==> src/rtl/regfile_dump_pkg.sv <==
// Shared types and constants for the register-file dump reader.
// The SUM state is only reachable when REGDUMP_CHECKSUM_EN is defined.
package regfile_dump_pkg;

  localparam int REG_ADDR_W = 5;
  localparam int NUM_REGS   = 32;

  typedef enum logic [2:0] {
    IDLE = 3'd0,
    READ = 3'd1,
    HOLD = 3'd2,
    SUM  = 3'd3,
    FIN  = 3'd4
  } state_t;

  // Beats in a dump: the 5-bit subtraction wraps, so the result is 1..32.
  function automatic logic [REG_ADDR_W:0] beat_count(
    input logic [REG_ADDR_W-1:0] first,
    input logic [REG_ADDR_W-1:0] last
  );
    logic [REG_ADDR_W-1:0] span;
    span = last - first;
    return {1'b0, span} + {{REG_ADDR_W{1'b0}}, 1'b1};
  endfunction

endpackage

==> src/rtl/regfile_dump_reader_if.sv <==
// Beat stream carrying (address, data, last) out of the dump reader.
// A beat transfers on a posedge where out_valid && out_ready; the source keeps
// out_valid, out_addr, out_data and out_last stable until that edge.
interface regfile_dump_reader_if #(
  parameter int WIDTH = 32
);
  import regfile_dump_pkg::*;

  logic                  out_valid;
  logic                  out_ready;
  logic [REG_ADDR_W-1:0] out_addr;
  logic [WIDTH-1:0]      out_data;
  logic                  out_last;

  modport master (
    output out_valid,
    output out_addr,
    output out_data,
    output out_last,
    input  out_ready
  );

  modport slave (
    input  out_valid,
    input  out_addr,
    input  out_data,
    input  out_last,
    output out_ready
  );

endinterface

==> src/rtl/regfile_dump_reader.sv <==
// Walks an address range through one register-file read port and streams
// (address, data) beats. Optional trailing XOR beat: REGDUMP_CHECKSUM_EN.
module regfile_dump_reader
  import regfile_dump_pkg::*;
#(
  parameter int WIDTH    = 32,
  parameter int NUM_REGS = 32
) (
  input  logic                  clk,
  input  logic                  rst_n,
  input  logic                  start,
  input  logic [REG_ADDR_W-1:0] first_addr,
  input  logic [REG_ADDR_W-1:0] last_addr,
  output logic                  busy,
  output logic                  done,
  output logic [REG_ADDR_W-1:0] ra,
  input  logic [WIDTH-1:0]      rd,
  regfile_dump_reader_if.master dump,
  output state_t                state_dbg
);

  state_t                state_q, state_d;
  logic [REG_ADDR_W-1:0] ra_q, ra_d;
  logic [REG_ADDR_W-1:0] last_q, last_d;
  logic                  busy_q, busy_d;
  logic                  valid_q, valid_d;
  logic [REG_ADDR_W-1:0] addr_q, addr_d;
  logic [WIDTH-1:0]      data_q, data_d;
  logic                  olast_q, olast_d;
  logic                  at_last;
`ifdef REGDUMP_CHECKSUM_EN
  logic [WIDTH-1:0]      csum_q, csum_d;
`endif

  // ra is not advanced while a beat is held, so this also marks the held beat.
  assign at_last = (ra_q == last_q);

  always_comb begin
    state_d = state_q;
    ra_d    = ra_q;
    last_d  = last_q;
    busy_d  = busy_q;
    valid_d = valid_q;
    addr_d  = addr_q;
    data_d  = data_q;
    olast_d = olast_q;
`ifdef REGDUMP_CHECKSUM_EN
    csum_d  = csum_q;
`endif
    case (state_q)
      IDLE: begin
        if (start) begin
          ra_d    = first_addr;
          last_d  = last_addr;
          busy_d  = 1'b1;
`ifdef REGDUMP_CHECKSUM_EN
          csum_d  = '0;
`endif
          state_d = READ;
        end
      end
      READ: begin
        data_d  = rd;
        addr_d  = ra_q;
        valid_d = 1'b1;
`ifdef REGDUMP_CHECKSUM_EN
        olast_d = 1'b0;
        csum_d  = csum_q ^ rd;
`else
        olast_d = at_last;
`endif
        state_d = HOLD;
      end
      HOLD: begin
        if (dump.out_ready) begin
          valid_d = 1'b0;
          if (at_last) begin
`ifdef REGDUMP_CHECKSUM_EN
            // Checksum beat follows straight on; its data already covers every register beat.
            valid_d = 1'b1;
            addr_d  = '0;
            data_d  = csum_q;
            olast_d = 1'b1;
            state_d = SUM;
`else
            olast_d = 1'b0;
            state_d = FIN;
`endif
          end else begin
            ra_d    = (ra_q == REG_ADDR_W'(NUM_REGS - 1)) ? '0 : ra_q + 5'd1;
            state_d = READ;
          end
        end
      end
      SUM: begin
`ifdef REGDUMP_CHECKSUM_EN
        if (dump.out_ready) begin
          valid_d = 1'b0;
          olast_d = 1'b0;
          state_d = FIN;
        end
`else
        state_d = IDLE;
`endif
      end
      FIN: begin
        busy_d  = 1'b0;
        state_d = IDLE;
      end
      default: state_d = IDLE;
    endcase
  end

  always_ff @(posedge clk) begin
    if (!rst_n) begin
      state_q <= IDLE;
      ra_q    <= '0;
      last_q  <= '0;
      busy_q  <= 1'b0;
      valid_q <= 1'b0;
      addr_q  <= '0;
      data_q  <= '0;
      olast_q <= 1'b0;
`ifdef REGDUMP_CHECKSUM_EN
      csum_q  <= '0;
`endif
    end else begin
      state_q <= state_d;
      ra_q    <= ra_d;
      last_q  <= last_d;
      busy_q  <= busy_d;
      valid_q <= valid_d;
      addr_q  <= addr_d;
      data_q  <= data_d;
      olast_q <= olast_d;
`ifdef REGDUMP_CHECKSUM_EN
      csum_q  <= csum_d;
`endif
    end
  end

  assign busy           = busy_q;
  assign done           = (state_q == FIN);
  assign ra             = ra_q;
  assign dump.out_valid = valid_q;
  assign dump.out_addr  = addr_q;
  assign dump.out_data  = data_q;
  assign dump.out_last  = olast_q;
  assign state_dbg      = state_q;

endmodule
==> src/flat_wrapper.sv <==
// flat-port wrapper written by rule: the top's interface ports become plain ports
module regfile_dump_reader_flat import regfile_dump_pkg::*;
#(
  parameter int WIDTH    = 32,
  parameter int NUM_REGS = 32
)
  (clk, rst_n, start, first_addr, last_addr, busy, done, ra, rd, state_dbg, dump_out_valid, dump_out_addr, dump_out_data, dump_out_last, dump_out_ready);
  regfile_dump_reader_if #(.WIDTH(WIDTH)) dump_i ();
  input  logic clk;
  input  logic rst_n;
  input  logic start;
  input  logic [REG_ADDR_W-1:0] first_addr;
  input  logic [REG_ADDR_W-1:0] last_addr;
  output logic busy;
  output logic done;
  output logic [REG_ADDR_W-1:0] ra;
  input  logic [WIDTH-1:0] rd;
  output state_t state_dbg;
  output wire logic [$bits(dump_i.out_valid)-1:0] dump_out_valid;
  output wire logic [$bits(dump_i.out_addr)-1:0] dump_out_addr;
  output wire logic [$bits(dump_i.out_data)-1:0] dump_out_data;
  output wire logic [$bits(dump_i.out_last)-1:0] dump_out_last;
  input wire logic [$bits(dump_i.out_ready)-1:0] dump_out_ready;
  assign dump_out_valid = dump_i.out_valid;
  assign dump_out_addr = dump_i.out_addr;
  assign dump_out_data = dump_i.out_data;
  assign dump_out_last = dump_i.out_last;
  assign dump_i.out_ready = dump_out_ready;
  regfile_dump_reader #(.WIDTH(WIDTH), .NUM_REGS(NUM_REGS)) u_core (.clk(clk), .rst_n(rst_n), .start(start), .first_addr(first_addr), .last_addr(last_addr), .busy(busy), .done(done), .ra(ra), .rd(rd), .dump(dump_i), .state_dbg(state_dbg));
endmodule
==> config.mk <==
export PLATFORM = asap7
export DESIGN_NAME = regfile_dump_reader_flat
export DESIGN_NICKNAME = d
export VERILOG_FILES = /design/src/rtl/regfile_dump_pkg.sv /design/src/rtl/regfile_dump_reader_if.sv /design/src/rtl/regfile_dump_reader.sv /design/src/flat_wrapper.sv
export SDC_FILE = /design/constraint.sdc
export NUM_CORES = 1
export LEC_CHECK = 0
export ABC_AREA = 1
export BUFFER_PORTS_ARGS = -buffer_cell BUFx2_ASAP7_75t_R
export CORE_MARGIN = 1
export CORE_UTILIZATION = 46
export CORNER = BC
export DETAILED_ROUTE_END_ITERATION = 8
export GPL_TIMING_DRIVEN = 0
export HOLD_SLACK_MARGIN = 3.0
export PLACE_DENSITY = 0.78
export SLEW_MARGIN = 10
export SYNTH_ARGS = -nofsm -noshare
export SYNTH_HDL_FRONTEND = slang
export SYNTH_SLANG_ARGS = --single-unit
==> constraint.sdc <==
# times in ps, capacitances in fF
create_clock -name clk -period 160 [get_ports clk]
set_input_delay 16 -clock clk [delete_from_list [all_inputs] [get_ports clk]]
set_output_delay 16 -clock clk [all_outputs]
set_load 1 [all_outputs]
==> PnR_summary.wiki, run 1 <==
{| class="wikitable"
! Metric !! Value
|-
| Yosys reg bits || 53
|-
| Pin count of the biggest net entering global routing || 15
|-
| Total of warnings raised by yosys || 1
|-
| Top cell family by delay on the critical path || flip-flops
|-
| I/O pins || 95
|-
| Total DRC errors in the routed layout || 0
|-
| Finished layout cell area || between 50 and 60 um^2
|-
| Transition time of the tightest slew-check pin || 51.9 ps
|-
| Max Root-Sink Buffers || 2
|-
| Mapped Avg Cell Area || approximately 0.13 um^2
|-
| Worst-case clock skew || a little over 5 ps
|-
| Max Transition Viols Final || 0
|-
| Most frequent cells in the layout || 188 x BUFx2_ASAP7_75t_R, 76 x OA21x2_ASAP7_75t_R, 52 x DFFHQNx1_ASAP7_75t_R
|-
| Total number of placement rows || 31
|-
| H-tree depth || 2
|-
| Total iterations of the first detailed-routing run || 3
|-
| Net total in the final layout || between 500 and 600
|-
| Initial core utilization || 48.1%
|-
| Rel. slew slack || between 80% and 90%
|-
| Placeable core region || approximately 70 um^2
|-
| Master cell of the clock root buffer || BUFx2_ASAP7_75t_R
|-
| Count of input and output buffers || 93
|-
| Worst vdd ir || about 7300 uV
|-
| Die area || 114 um^2
|-
| Via count of the first global-routing pass || between 2000 and 3000
|-
| Worst path cell trace || NAND2x1, NOR2x1, BUFx6f, AO21x1, AO21x1, AOI21x1
|-
| Number of maximum-capacitance constraint violations || 0
|-
| Worst path slowest cell || DFFHQNx2_ASAP7_75t_R
|-
| Classification of the worst setup path || reg -> reg
|-
| Global-route wire length before repair || 1280 um
|-
| Crit-path most repeated cell || AO21x1_ASAP7_75t_R
|-
| Via count || a little over 3000
|-
| Dpl hpwl || 543 um
|-
| Power after layout || 0.00171 W
|-
| Number of endpoints with negative hold slack in the final report || 0
|-
| Non-filler cells, final || about 530
|-
| Number of sinks on the clock net || between 50 and 60
|-
| PwrDens || about 33000 mW/mm^2
|-
| Cell area after placement || around 43 um^2
|-
| Unrepaired setup endpoints after global routing || yes
|-
| Number of antenna repair diodes || 0
|-
| Global-route total usage across every layer || 8.65%
|-
| Wire length on M4 || 84 um
|-
| Number of endpoints failing setup at the final stage || 39
|-
| Tightest Hold Check Type || in -> reg
|-
| WL final || about 800 um
|-
| LEAKAGE || between 30 and 40 nW
|-
| Share of the clock period used by the worst path after layout || 106%
|-
| Placer congestion estimate || between 0.4 and 0.5
|-
| Overall die width || ~11 um
|-
| Average vias per placed instance || approximately 5.8
|-
| GRT Residual Overflow || 0
|-
| Post-Synthesis Net Count || approximately 310
|-
| Mapped Cells || around 270
|-
| Most common library cell in the layout ignoring fill and taps || BUFx2_ASAP7_75t_R
|-
| Sequential-to-total area share from yosys stat || between 40% and 50%
|-
| Fin worst setup slack || -9.92 ps
|-
| Worst setup slack after placement || -11.5 ps
|-
| Tmin final || approximately 170 ps
|-
| Endpoint type of the worst setup path || flip-flop
|-
| Synthesis-to-layout area growth || 51.3%
|-
| Unique masters post-synth || 25
|-
| CTS tree || built
|-
| M3 Wirelength || roughly 370 um
|-
| Max frequency || 5890 MHz
|-
| Fraction of final layout cells sized beyond drive strength 1 || 68.5%
|-
| Clock buffer count from CTS || 5
|-
| Number of violations reported at the end of detailed-routing iteration 0 || 59
|-
| Combined area of all synthesized cells || around 35 um^2
|-
| Wire length the detailed router placed on M2 || just under 300 um
|-
| Required time worst endpoint || approximately 190 ps
|-
| Die outline height || about 11 um
|-
| Clock slew seen by the registers of the worst setup and hold paths || 33 ps
|-
| Count of buffer and inverter cells on the critical path || 1
|-
| Outcome || finished with violations
|-
| Largest fanout on the critical path || 5
|-
| Routed Antenna Nets || 0
|-
| Worst Setup Start Kind || flip-flop
|-
| CP peak stage delay || ~54 ps
|-
| DR WL/cell || ~1.5 um
|-
| Post-Place Cells || 423
|-
| WP data arrival || 200 ps
|-
| Violations in the final reports || negative setup slack
|-
| Reg-to-reg setup timing slack || -10 ps
|-
| Worst skew pair latency || between 40 and 50 ps
|}
## sequential cells by signal, summed over array words and instances (netlist names)
signal	count
u_core.dump.out_addr	5
u_core.dump.out_last	1
u_core.dump.out_valid	1
u_core.last_q	5
u_core.busy	1
u_core.state_dbg	3
u_core.dump.out_data	32
u_core.ra	5
## final timing paths
check / start / to / cells after the start
max reg2reg: u_core.state_dbg[1] / u_core.dump.out_last / 6
max: u_core.state_dbg[1] / u_core.dump.out_last / 6
min reg2reg: u_core.busy / u_core.busy / 1
min: rst_n / u_core.dump.out_data[0] / 3
## worst reg2reg max path, stage by stage (launching register included)
cell	delay, ps
DFFHQNx2_ASAP7_75t_R	54
NAND2x1_ASAP7_75t_R	18
NOR2x1_ASAP7_75t_R	21
BUFx6f_ASAP7_75t_R	20
AO21x1_ASAP7_75t_R	19
AO21x1_ASAP7_75t_R	17
AOI21x1_ASAP7_75t_R	9
## through the flow
stage                     hold slack, ps  utilization, %  setup TNS, ps
after floorplan                     16.8               -          -21.0
after global placement              33.1            60.3           -262
after detailed placement            33.2            60.3           -308
after CTS                           3.10            71.7           -112
after global routing                4.29            72.7           -404
final                               4.69            72.7          -96.7
## routing by layer
layer | share of wire (%) | track usage, % | vias up
M7 | 0 | 0 | -
M1 | - | - | 1247
M3 | 47 | 17.2 | 167
M6 | 0 | 0 | 0
M5 | 4.3 | 2.55 | 0
M2 | 38 | 19.2 | 1581
M4 | 11 | 3.28 | 46
## synth_stat cells
master	number	area, um^2
AND2x2_ASAP7_75t_R	4	0.350
AND3x1_ASAP7_75t_R	3	0.262
AND3x4_ASAP7_75t_R	1	0.204
AND4x2_ASAP7_75t_R	1	0.117
AO21x1_ASAP7_75t_R	6	0.525
AO22x1_ASAP7_75t_R	1	0.131
AOI211x1_ASAP7_75t_R	1	0.175
AOI21x1_ASAP7_75t_R	3	0.350
BUFx2_ASAP7_75t_R	11	0.802
BUFx3_ASAP7_75t_R	3	0.262
DFFHQNx1_ASAP7_75t_R	53	15.5
INVx1_ASAP7_75t_R	47	2.06
INVx2_ASAP7_75t_R	4	0.233
INVx3_ASAP7_75t_R	1	0.0729
INVx4_ASAP7_75t_R	1	0.0875
INVx8_ASAP7_75t_R	1	0.146
NAND2x1_ASAP7_75t_R	10	0.875
NAND3x1_ASAP7_75t_R	1	0.160
NOR2x1_ASAP7_75t_R	17	1.49
OA211x2_ASAP7_75t_R	5	0.583
OA21x2_ASAP7_75t_R	76	7.76
OAI21x1_ASAP7_75t_R	9	1.05
OR4x2_ASAP7_75t_R	1	0.117
XNOR2x2_ASAP7_75t_R	5	0.802
XOR2x2_ASAP7_75t_R	3	0.481
## power breakdown
part           total [W]  internal, W  switching [W]
logic           0.000793     0.000450       0.000343
registers       0.000702     0.000656      0.0000460
clock network   0.000218    0.0000658       0.000152
total            0.00171      0.00117       0.000541
## area by class of cell
| type | count | area [um^2] |
|---|---|---|
| Buffer | 14 | 1.78 |
| Clock buffer | 7 | 0.554 |
| Fill cell | 354 | 19.6 |
| Inverter | 54 | 2.62 |
| Multi-Input combinational cell | 147 | 15.5 |
| Sequential cell | 53 | 15.5 |
| Tap cell | 62 | 1.81 |
| Timing Repair Buffer | 191 | 14.5 |
## repair_timing
item,4_1_cts,5_1_grt
hold endpoints to repair,45,4
pin swaps,14,9
setup buffers,10,2
setup endpoints to repair,44,51
hold buffers,80,3
gates resized for setup,12,12
cloned,2,1
## cells by family after synthesis
logic type	after synthesis	share of synthesized area, %
simple gates	38	10.3
buf+inv	68	10.6
compound gates	101	30.6
xor+xnor	8	3.71
flops	53	44.7
(Power assumes the default switching activity.)
==> inputs of run 2 (changes only) <==
--- a/config.mk
+++ b/config.mk
@@ -7,13 +7,15 @@
 export LEC_CHECK = 0
 export ABC_AREA = 1
 export BUFFER_PORTS_ARGS = -buffer_cell BUFx2_ASAP7_75t_R
+export CELL_PAD_IN_SITES_DETAIL_PLACEMENT = 0
+export CELL_PAD_IN_SITES_GLOBAL_PLACEMENT = 1
 export CORE_MARGIN = 1
-export CORE_UTILIZATION = 46
+export CORE_UTILIZATION = 35
 export CORNER = BC
 export DETAILED_ROUTE_END_ITERATION = 8
 export GPL_TIMING_DRIVEN = 0
 export HOLD_SLACK_MARGIN = 3.0
-export PLACE_DENSITY = 0.78
+export PLACE_DENSITY_LB_ADDON = 0.1
 export SLEW_MARGIN = 10
 export SYNTH_ARGS = -nofsm -noshare
 export SYNTH_HDL_FRONTEND = slang
==> run 2 against run 1 <==
The flow still finishes with violations (negative setup slack). Power grew 4.0%. Sequential share of layout area shrank 0.20 points. Clock skew shrank 0.18 ps. Via count shrank 3.9%. Sequential cell count is the same. Highest routed layer unchanged.
==> PnR_summary.wiki, run 2 (synthesis results as in run 1) <==
{| class="wikitable"
! Metric !! Value
|-
| M4 usage || 2.59% (-0.69 points)
|-
| Total number of placement rows || 36 (+16%)
|-
| Share of the clock period used by the worst path after layout || 106% (-0.54 points)
|-
| Worst Setup Start Kind || flip-flop
|-
| WP data arrival || 202 ps (about the same)
|-
| Via count of the first global-routing pass || 2967 (+0.58%)
|-
| Routed Antenna Nets || 0 (unchanged)
|-
| Classification of the worst setup path || reg -> reg
|-
| Average vias per placed instance || 5.43 (-5.7%)
|-
| Final Core Density || 54.9% (-18 points)
|-
| M2 usage in global routing || 15.4% (-3.8 points)
|-
| LEAKAGE || 34.4 nW (+0.66%)
|-
| Most common library cell in the layout ignoring fill and taps || BUFx2_ASAP7_75t_R
|-
| Number of endpoints failing setup at the final stage || 41 (+5.1%)
|-
| Die outline height || 11.9 um (+12%)
|-
| Count of input and output buffers || 93 (unchanged)
|-
| Endpoint type of the worst setup path || flip-flop
|-
| Clock buffer count from CTS || 5 (unchanged)
|-
| Number of sinks on the clock net || 53 (unchanged)
|-
| H-tree depth || 2 (unchanged)
|-
| Fin worst setup slack || -9.05 ps (+0.868 ps)
|-
| Pin count of the biggest net entering global routing || 16 (+1)
|-
| GR Layer Usage M3 || 14.5% (-2.7 points)
|-
| I/O pins || 95 (unchanged)
|-
| Finished layout cell area || 52.7 um^2 (+0.86%)
|-
| Wire length the detailed router placed on M2 || 297 um (unchanged)
|-
| Max Transition Viols Final || 0 (unchanged)
|-
| Cell area after placement || 43.6 um^2 (+0.67%)
|-
| Max Root-Sink Buffers || 2 (unchanged)
|-
| Worst skew pair latency || 43 ps (about the same)
|-
| Global-route total usage across every layer || 7.17% (-1.5 points)
|-
| Total DRC errors in the routed layout || 0 (unchanged)
|-
| Tmin final || 169 ps (-0.868 ps)
|-
| Number of maximum-capacitance constraint violations || 0 (unchanged)
|-
| Most frequent cells in the layout || 188 x BUFx2_ASAP7_75t_R, 76 x OA21x2_ASAP7_75t_R, 50 x DFFHQNx1_ASAP7_75t_R
|-
| Placer congestion estimate || 0.497 (about the same)
|-
| DR WL/cell || 1.46 um (-2.0%)
|-
| Number of flip-flops under the largest register name || 32 (unchanged)
|-
| Rel. slew slack || 85.0% (+1.2 points)
|-
| Overall die width || 11.9 um (+12%)
|-
| Via count || 2922 (-3.9%)
|-
| Outcome || finished with violations
|-
| Transition time of the tightest slew-check pin || 48.0 ps (-3.81 ps)
|-
| Required time worst endpoint || 193 ps (+2 ps)
|-
| Worst vdd ir || 6870 uV (-6.5%)
|-
| Master cell of the clock root buffer || BUFx2_ASAP7_75t_R
|-
| CTS tree || built
|-
| Synthesis-to-layout area growth || 52.6%
|-
| PwrDens || 33800 mW/mm^2 (+3.2%)
|-
| Unrepaired setup endpoints after global routing || yes
|-
| M3 Wirelength || 366 um (-2.1%)
|-
| Placeable core region || 96.1 um^2 (+34%)
|-
| Tightest Hold Check Type || in -> reg
|-
| Number of violations reported at the end of detailed-routing iteration 0 || 12 (-80%)
|-
| Violations in the final reports || negative setup slack
|-
| WL final || 788 um (-0.13%)
|-
| Wire length on M4 || 74 um (-12%)
|-
| Largest fanout on the critical path || 5 (unchanged)
|-
| Total iterations of the first detailed-routing run || 2 (-1)
|-
| Net total in the final layout || 511 (-0.20%)
|-
| Most crowded layer after global routing || M2
|-
| Die area || 142 um^2 (+25%)
|-
| Worst-case clock skew || 5.00 ps (-0.177 ps)
|-
| Clock slew seen by the registers of the worst setup and hold paths || 36 ps (+3 ps)
|-
| Global-route wire length before repair || 1310 um (+2.5%)
|-
| GRT Residual Overflow || 0 (unchanged)
|-
| Number of antenna repair diodes || 0 (unchanged)
|-
| Dpl hpwl || 556 um (+2.3%)
|-
| Initial core utilization || 36.0% (-12 points)
|-
| Number of endpoints with negative hold slack in the final report || 0 (unchanged)
|-
| Fraction of final layout cells sized beyond drive strength 1 || 68.5% (unchanged)
|-
| Max frequency || 5920 MHz (+0.51%)
|}
[run 2: cell types whose count changed in the layout (fill, tap and decap cells not counted)]
| cell | before | now |
|---|---|---|
| DFFHQNx1_ASAP7_75t_R | 52 | 50 |
| DFFHQNx2_ASAP7_75t_R | 1 | 3 |
| AND2x2_ASAP7_75t_R | 3 | 4 |
| AND2x4_ASAP7_75t_R | 1 | 0 |
| BUFx24_ASAP7_75t_R | 0 | 1 |
| BUFx3_ASAP7_75t_R | 10 | 11 |
| BUFx4f_ASAP7_75t_R | 1 | 0 |
| BUFx6f_ASAP7_75t_R | 11 | 10 |
| INVx1_ASAP7_75t_R | 45 | 46 |
| INVx2_ASAP7_75t_R | 6 | 5 |
| NOR2x1_ASAP7_75t_R | 16 | 17 |
| NOR2x2_ASAP7_75t_R | 1 | 0 |
[run 2: layer usage]
| layer | vias to the layer above | share of wire (%) |
|---|---|---|
| M1 | 1246 | - |
| M2 | 1461 | 38 |
| M3 | 155 | 46 |
| M4 | 60 | 9.4 |
| M5 | 0 | 6.3 |
| M6 | 0 | 0 |
| M7 | - | 0 |
[run 2: through the flow]
| stage | hold WS, ps | total power [W] | setup WS (ps) | TNS [ps] | instances |
|---|---|---|---|---|---|
| 3_5_place_dp | 33.2 | 0.00139 | -14.0 | -376 | 433 |
| 5_1_grt | 3.11 | 0.00185 | -13.8 | -496 | 538 |
| 4_1_cts | 4.02 | 0.00179 | -9.65 | -248 | 538 |
| 6_report | 4.57 | 0.00178 | -9.05 | -267 | 538 |
| 3_3_place_gp | 33.0 | 0.00139 | -14.2 | -389 | 433 |
| 2_1_floorplan | 16.8 | 0.00122 | -3.06 | -21.0 | 268 |
[run 2: layout make-up]
type                       instances  area [um^2]
tap                               72         2.10
inverter                          54         2.61
timing repair buffer             190         14.5
multi-input combinational        147         15.4
fill                             565         43.3
clock buffer                       8        0.948
buffer                            14         1.65
sequential                        53         15.5
[run 2: path summary, 6_finish.rpt]
kind	cells past startpoint	from	slack, ps	to
worst min register to register	1	u_core.busy	45	u_core.busy
worst max register to register	7	u_core.state_dbg[1]	-9	u_core.ra[2]
worst max-delay path	7	u_core.state_dbg[1]	-9	u_core.ra[2]
worst min-delay path	3	rst_n	5	u_core.dump.out_addr[3]
[run 2: where the power goes]
group / switching (W) / internal, W
registers: 0.0000456 / 0.000657
clock network: 0.000163 / 0.000142
logic: 0.000335 / 0.000439
[run 2: worst max-delay path: stages, from the launching register on]
cell and delay (ps):
DFFHQNx2_ASAP7_75t_R 55, INVx4_ASAP7_75t_R 9, AND3x4_ASAP7_75t_R 25, BUFx6f_ASAP7_75t_R 15, OAI21x1_ASAP7_75t_R 10, AOI21x1_ASAP7_75t_R 24, OAI21x1_ASAP7_75t_R 12, NOR2x1_ASAP7_75t_R 8
[run 2: repair_timing]
item	in CTS	in global routing
endpoints found under the setup margin	44	52
pin swaps	12	8
setup buffers	15	0
resized for setup	15	2
hold endpoints to repair	45	0
hold buffers	82	0
==> inputs of run 3 (changes only) <==
--- a/config.mk
+++ b/config.mk
@@ -16,6 +16,7 @@
 export GPL_TIMING_DRIVEN = 0
 export HOLD_SLACK_MARGIN = 3.0
 export PLACE_DENSITY_LB_ADDON = 0.1
+export REMOVE_ABC_BUFFERS = 1
 export SLEW_MARGIN = 10
 export SYNTH_ARGS = -nofsm -noshare
 export SYNTH_HDL_FRONTEND = slang
==> constraint.sdc (replaced) <==
# times in ps, capacitances in fF
create_clock -name clk -period 150 [get_ports clk]
set_input_delay 15 -clock clk [delete_from_list [all_inputs] [get_ports clk]]
set_output_delay 15 -clock clk [all_outputs]
set_load 5 [all_outputs]
==> run 3 against run 2 <==
The flow still finishes with violations (negative setup slack). Global-route usage is 0.31 points higher. Critical path depth grew 1. Worst hold slack better by 0.72 ps. Clock-buffer cell count fell by 3. Clock skew down 1.1 ps. Setup slack worse by 14 ps. Final cell count increased by 2.4%. Critical path type unchanged. Largest power group unchanged.
==> PnR_summary.wiki, run 3 (synthesis results as in run 1) <==
{| class="wikitable"
! Metric !! Value
|-
| Outcome || finished with violations
|-
| Violations in the final reports || negative setup slack
|-
| Non-filler cells, final || 551 (+2.4%)
|-
| Fraction of final layout cells sized beyond drive strength 1 || 70.6% (+2.1 points)
|-
| Most common library cell in the layout ignoring fill and taps || BUFx2_ASAP7_75t_R
|-
| Initial core utilization || 36.0% (unchanged)
|-
| Die area || 142 um^2 (unchanged)
|-
| Worst Setup Start Kind || flip-flop
|-
| Pin count of the biggest net entering global routing || 51 (+35)
|-
| WL final || 853 um (+8.2%)
|-
| WP data arrival || 208 ps (+6 ps)
|-
| Unrepaired setup endpoints after global routing || yes
|-
| DR WL/cell || 1.55 um (+5.7%)
|-
| Post-Place Cells || 420 (-3.0%)
|-
| Tightest Hold Check Type || in -> reg
|-
| Reg-to-reg startpoint || u_core.state_dbg[1]
|-
| Worst skew pair latency || 43 ps (about the same)
|-
| Placer congestion estimate || 0.520 (+4.7%)
|-
| Max frequency || 5770 MHz (-2.5%)
|-
| Crit-path most repeated cell || BUFx6f_ASAP7_75t_R
|-
| Worst-case clock skew || 3.92 ps (-1.07 ps)
|-
| Worst path cell trace || BUFx6f, NAND2x2, BUFx6f, NOR2x2, BUFx6f, BUFx6f, OA21x2, OA21x2
|-
| Classification of the worst setup path || reg -> reg
|-
| Worst vdd ir || 9310 uV (+36%)
|-
| Transition time of the tightest slew-check pin || 154 ps (+106 ps)
|-
| Number of violations reported at the end of detailed-routing iteration 0 || 15 (+3)
|-
| Max Root-Sink Buffers || 2 (unchanged)
|-
| Total number of placement rows || 36 (unchanged)
|-
| Max Transition Viols Final || 0 (unchanged)
|-
| Global-route wire length before repair || 1350 um (+3.4%)
|-
| Total negative slack || -988 ps (-721 ps)
|-
| Master cell of the clock root buffer || BUFx2_ASAP7_75t_R
|-
| Rel. slew slack || 51.8% (-33 points)
|-
| Total DRC errors in the routed layout || 0 (unchanged)
|-
| Hold_sp || rd[7]
|-
| CP peak stage delay || 53 ps (-2 ps)
|-
| Critical register-to-register path endpoint || u_core.dump.out_addr[1]
|-
| LEAKAGE || 35.5 nW (+3.3%)
|-
| I/O pins || 95 (unchanged)
|-
| Synthesis-to-layout area growth || 56.6%
|-
| Placeable core region || 96.1 um^2 (unchanged)
|-
| Via count || 3024 (+3.5%)
|-
| Sequential cell area || 15.5 um^2 (unchanged)
|-
| Total iterations of the first detailed-routing run || 3 (+1)
|-
| Worst min-delay path endpoint || u_core.dump.out_data[7]
|-
| Net total in the final layout || 525 (+2.7%)
|-
| GRT Residual Overflow || 0 (unchanged)
|-
| Number of endpoints with negative hold slack in the final report || 0 (unchanged)
|-
| Number of sinks on the clock net || 53 (unchanged)
|-
| Via count of the first global-routing pass || 3023 (+1.9%)
|-
| Most frequent cells in the layout || 185 x BUFx2_ASAP7_75t_R, 76 x OA21x2_ASAP7_75t_R, 50 x DFFHQNx1_ASAP7_75t_R
|-
| Footprint of the multi-input gates || 16.0 um^2 (+4.0%)
|-
| Average vias per placed instance || 5.49 (+1.0%)
|-
| Die outline height || 11.9 um (unchanged)
|-
| Worst path slowest cell || DFFHQNx2_ASAP7_75t_R
|-
| Count of filler cells inserted in the layout || 557 (-1.4%)
|-
| Fin worst setup slack || -23.4 ps (-14.4 ps)
|-
| Routed Antenna Nets || 0 (unchanged)
|-
| Number of maximum-capacitance constraint violations || 0 (unchanged)
|-
| Dpl hpwl || 510 um (-8.3%)
|-
| Overall die width || 11.9 um (unchanged)
|-
| PwrDens || 37400 mW/mm^2 (+11%)
|-
| Clock slew seen by the registers of the worst setup and hold paths || 39 ps (+3 ps)
|-
| CTS tree || built
|-
| Count of input and output buffers || 94 (+1.1%)
|-
| H-tree depth || 2 (unchanged)
|-
| Number of endpoints failing setup at the final stage || 54 (+32%)
|-
| Global-route total usage across every layer || 7.48% (+0.31 points)
|-
| Clock buffer count from CTS || 5 (unchanged)
|-
| Number of flip-flops under the largest register name || 32 (unchanged)
|-
| Path depth of the worst reg2reg path || 8 (+1)
|-
| Endpoint type of the worst setup path || flip-flop
|-
| Required time worst endpoint || 184 ps (-8 ps)
|-
| Number of antenna repair diodes || 0 (unchanged)
|-
| Share of the clock period used by the worst path after layout || 116% (+10 points)
|-
| Hold path depth || 4 (+1)
|-
| Largest fanout on the critical path || 5 (unchanged)
|-
| Reg-to-reg setup timing slack || -23 ps (-14 ps)
|-
| Tmin final || 173 ps (+4.36 ps)
|}
==> run 3: where the power goes <==
group / total (W) / switching [W] / leakage (nW) / internal (W)
clock: 0.000238 / 0.000181 / 0.364 / 0.0000571
sequential: 0.000746 / 0.0000459 / 8.72 / 0.000700
combinational: 0.00104 / 0.000532 / 26.4 / 0.000503
total: 0.00202 / 0.000759 / 35.5 / 0.00126
==> run 3: worst max path at each step <==
stage / slack [ps] / from / cells past startpoint / to
after floorplan: -146 / u_core.state_dbg[1] / 5 / u_core.state_dbg[1]
after global placement: -212 / u_core.state_dbg[1] / 5 / u_core.state_dbg[1]
after detailed placement: -210 / u_core.state_dbg[1] / 4 / u_core.dump.out_data[5]
after CTS: -23 / u_core.state_dbg[1] / 8 / u_core.dump.out_addr[4]
after global routing: -29 / u_core.state_dbg[1] / 7 / u_core.ra[3]
final: -23 / u_core.state_dbg[1] / 8 / u_core.dump.out_addr[1]
==> run 3: what timing repair did <==
item                                    CTS  global route
hold buffers                             80            10
gates cloned                              8             0
setup buffers                            22             4
gates resized for setup                  33             7
endpoints found under the setup margin   56            58
pin swaps                                27             8
endpoints found under the hold margin    43            10
==> run 3: through the flow <==
stage / instance area, um^2 / utilization (%) / worst slack (ps) / power [W] / hold WS [ps]
floorplan: 33.5 / - / -146 / 0.00140 / 14.1
global placement: 42.4 / 44.2 / -212 / 0.00159 / 32.0
detailed placement: 42.4 / 44.2 / -210 / 0.00159 / 32.1
CTS: 52.9 / 55.0 / -22.6 / 0.00201 / 4.60
global route: 54.1 / 56.3 / -28.6 / 0.00209 / 3.16
finish: 54.1 / 56.3 / -23.4 / 0.00202 / 5.29
==> run 3: layout make-up <==
| class | instances | share of cell area (%) |
|---|---|---|
| tap | 72 | 3.88 |
| timing repair inverter | 4 | 0.944 |
| clock buffer | 5 | 0.674 |
| sequential | 53 | 28.7 |
| inverter | 54 | 5.04 |
| timing repair buffer | 211 | 30.8 |
| clock inverter | 2 | 0.350 |
| multi-input combinational | 150 | 29.7 |
==> run 3: critical path: cells and delay by family (launching register included) <==
kind / cells / cell delay (ps)
buf+inv: 4 / 60
flops: 1 / 53
compound gates: 2 / 32
simple gates: 2 / 17
==> run 3: layer usage <==
| layer | track usage (%) | wire length (um) | vias to the layer above |
|---|---|---|---|
| M5 | 2.59 | 48 | 0 |
| M1 | - | - | 1276 |
| M7 | 0 | 0 | - |
| M4 | 3.25 | 72 | 52 |
| M2 | 15.5 | 336 | 1564 |
| M3 | 15.2 | 395 | 132 |
| M6 | 0 | 0 | 0 |
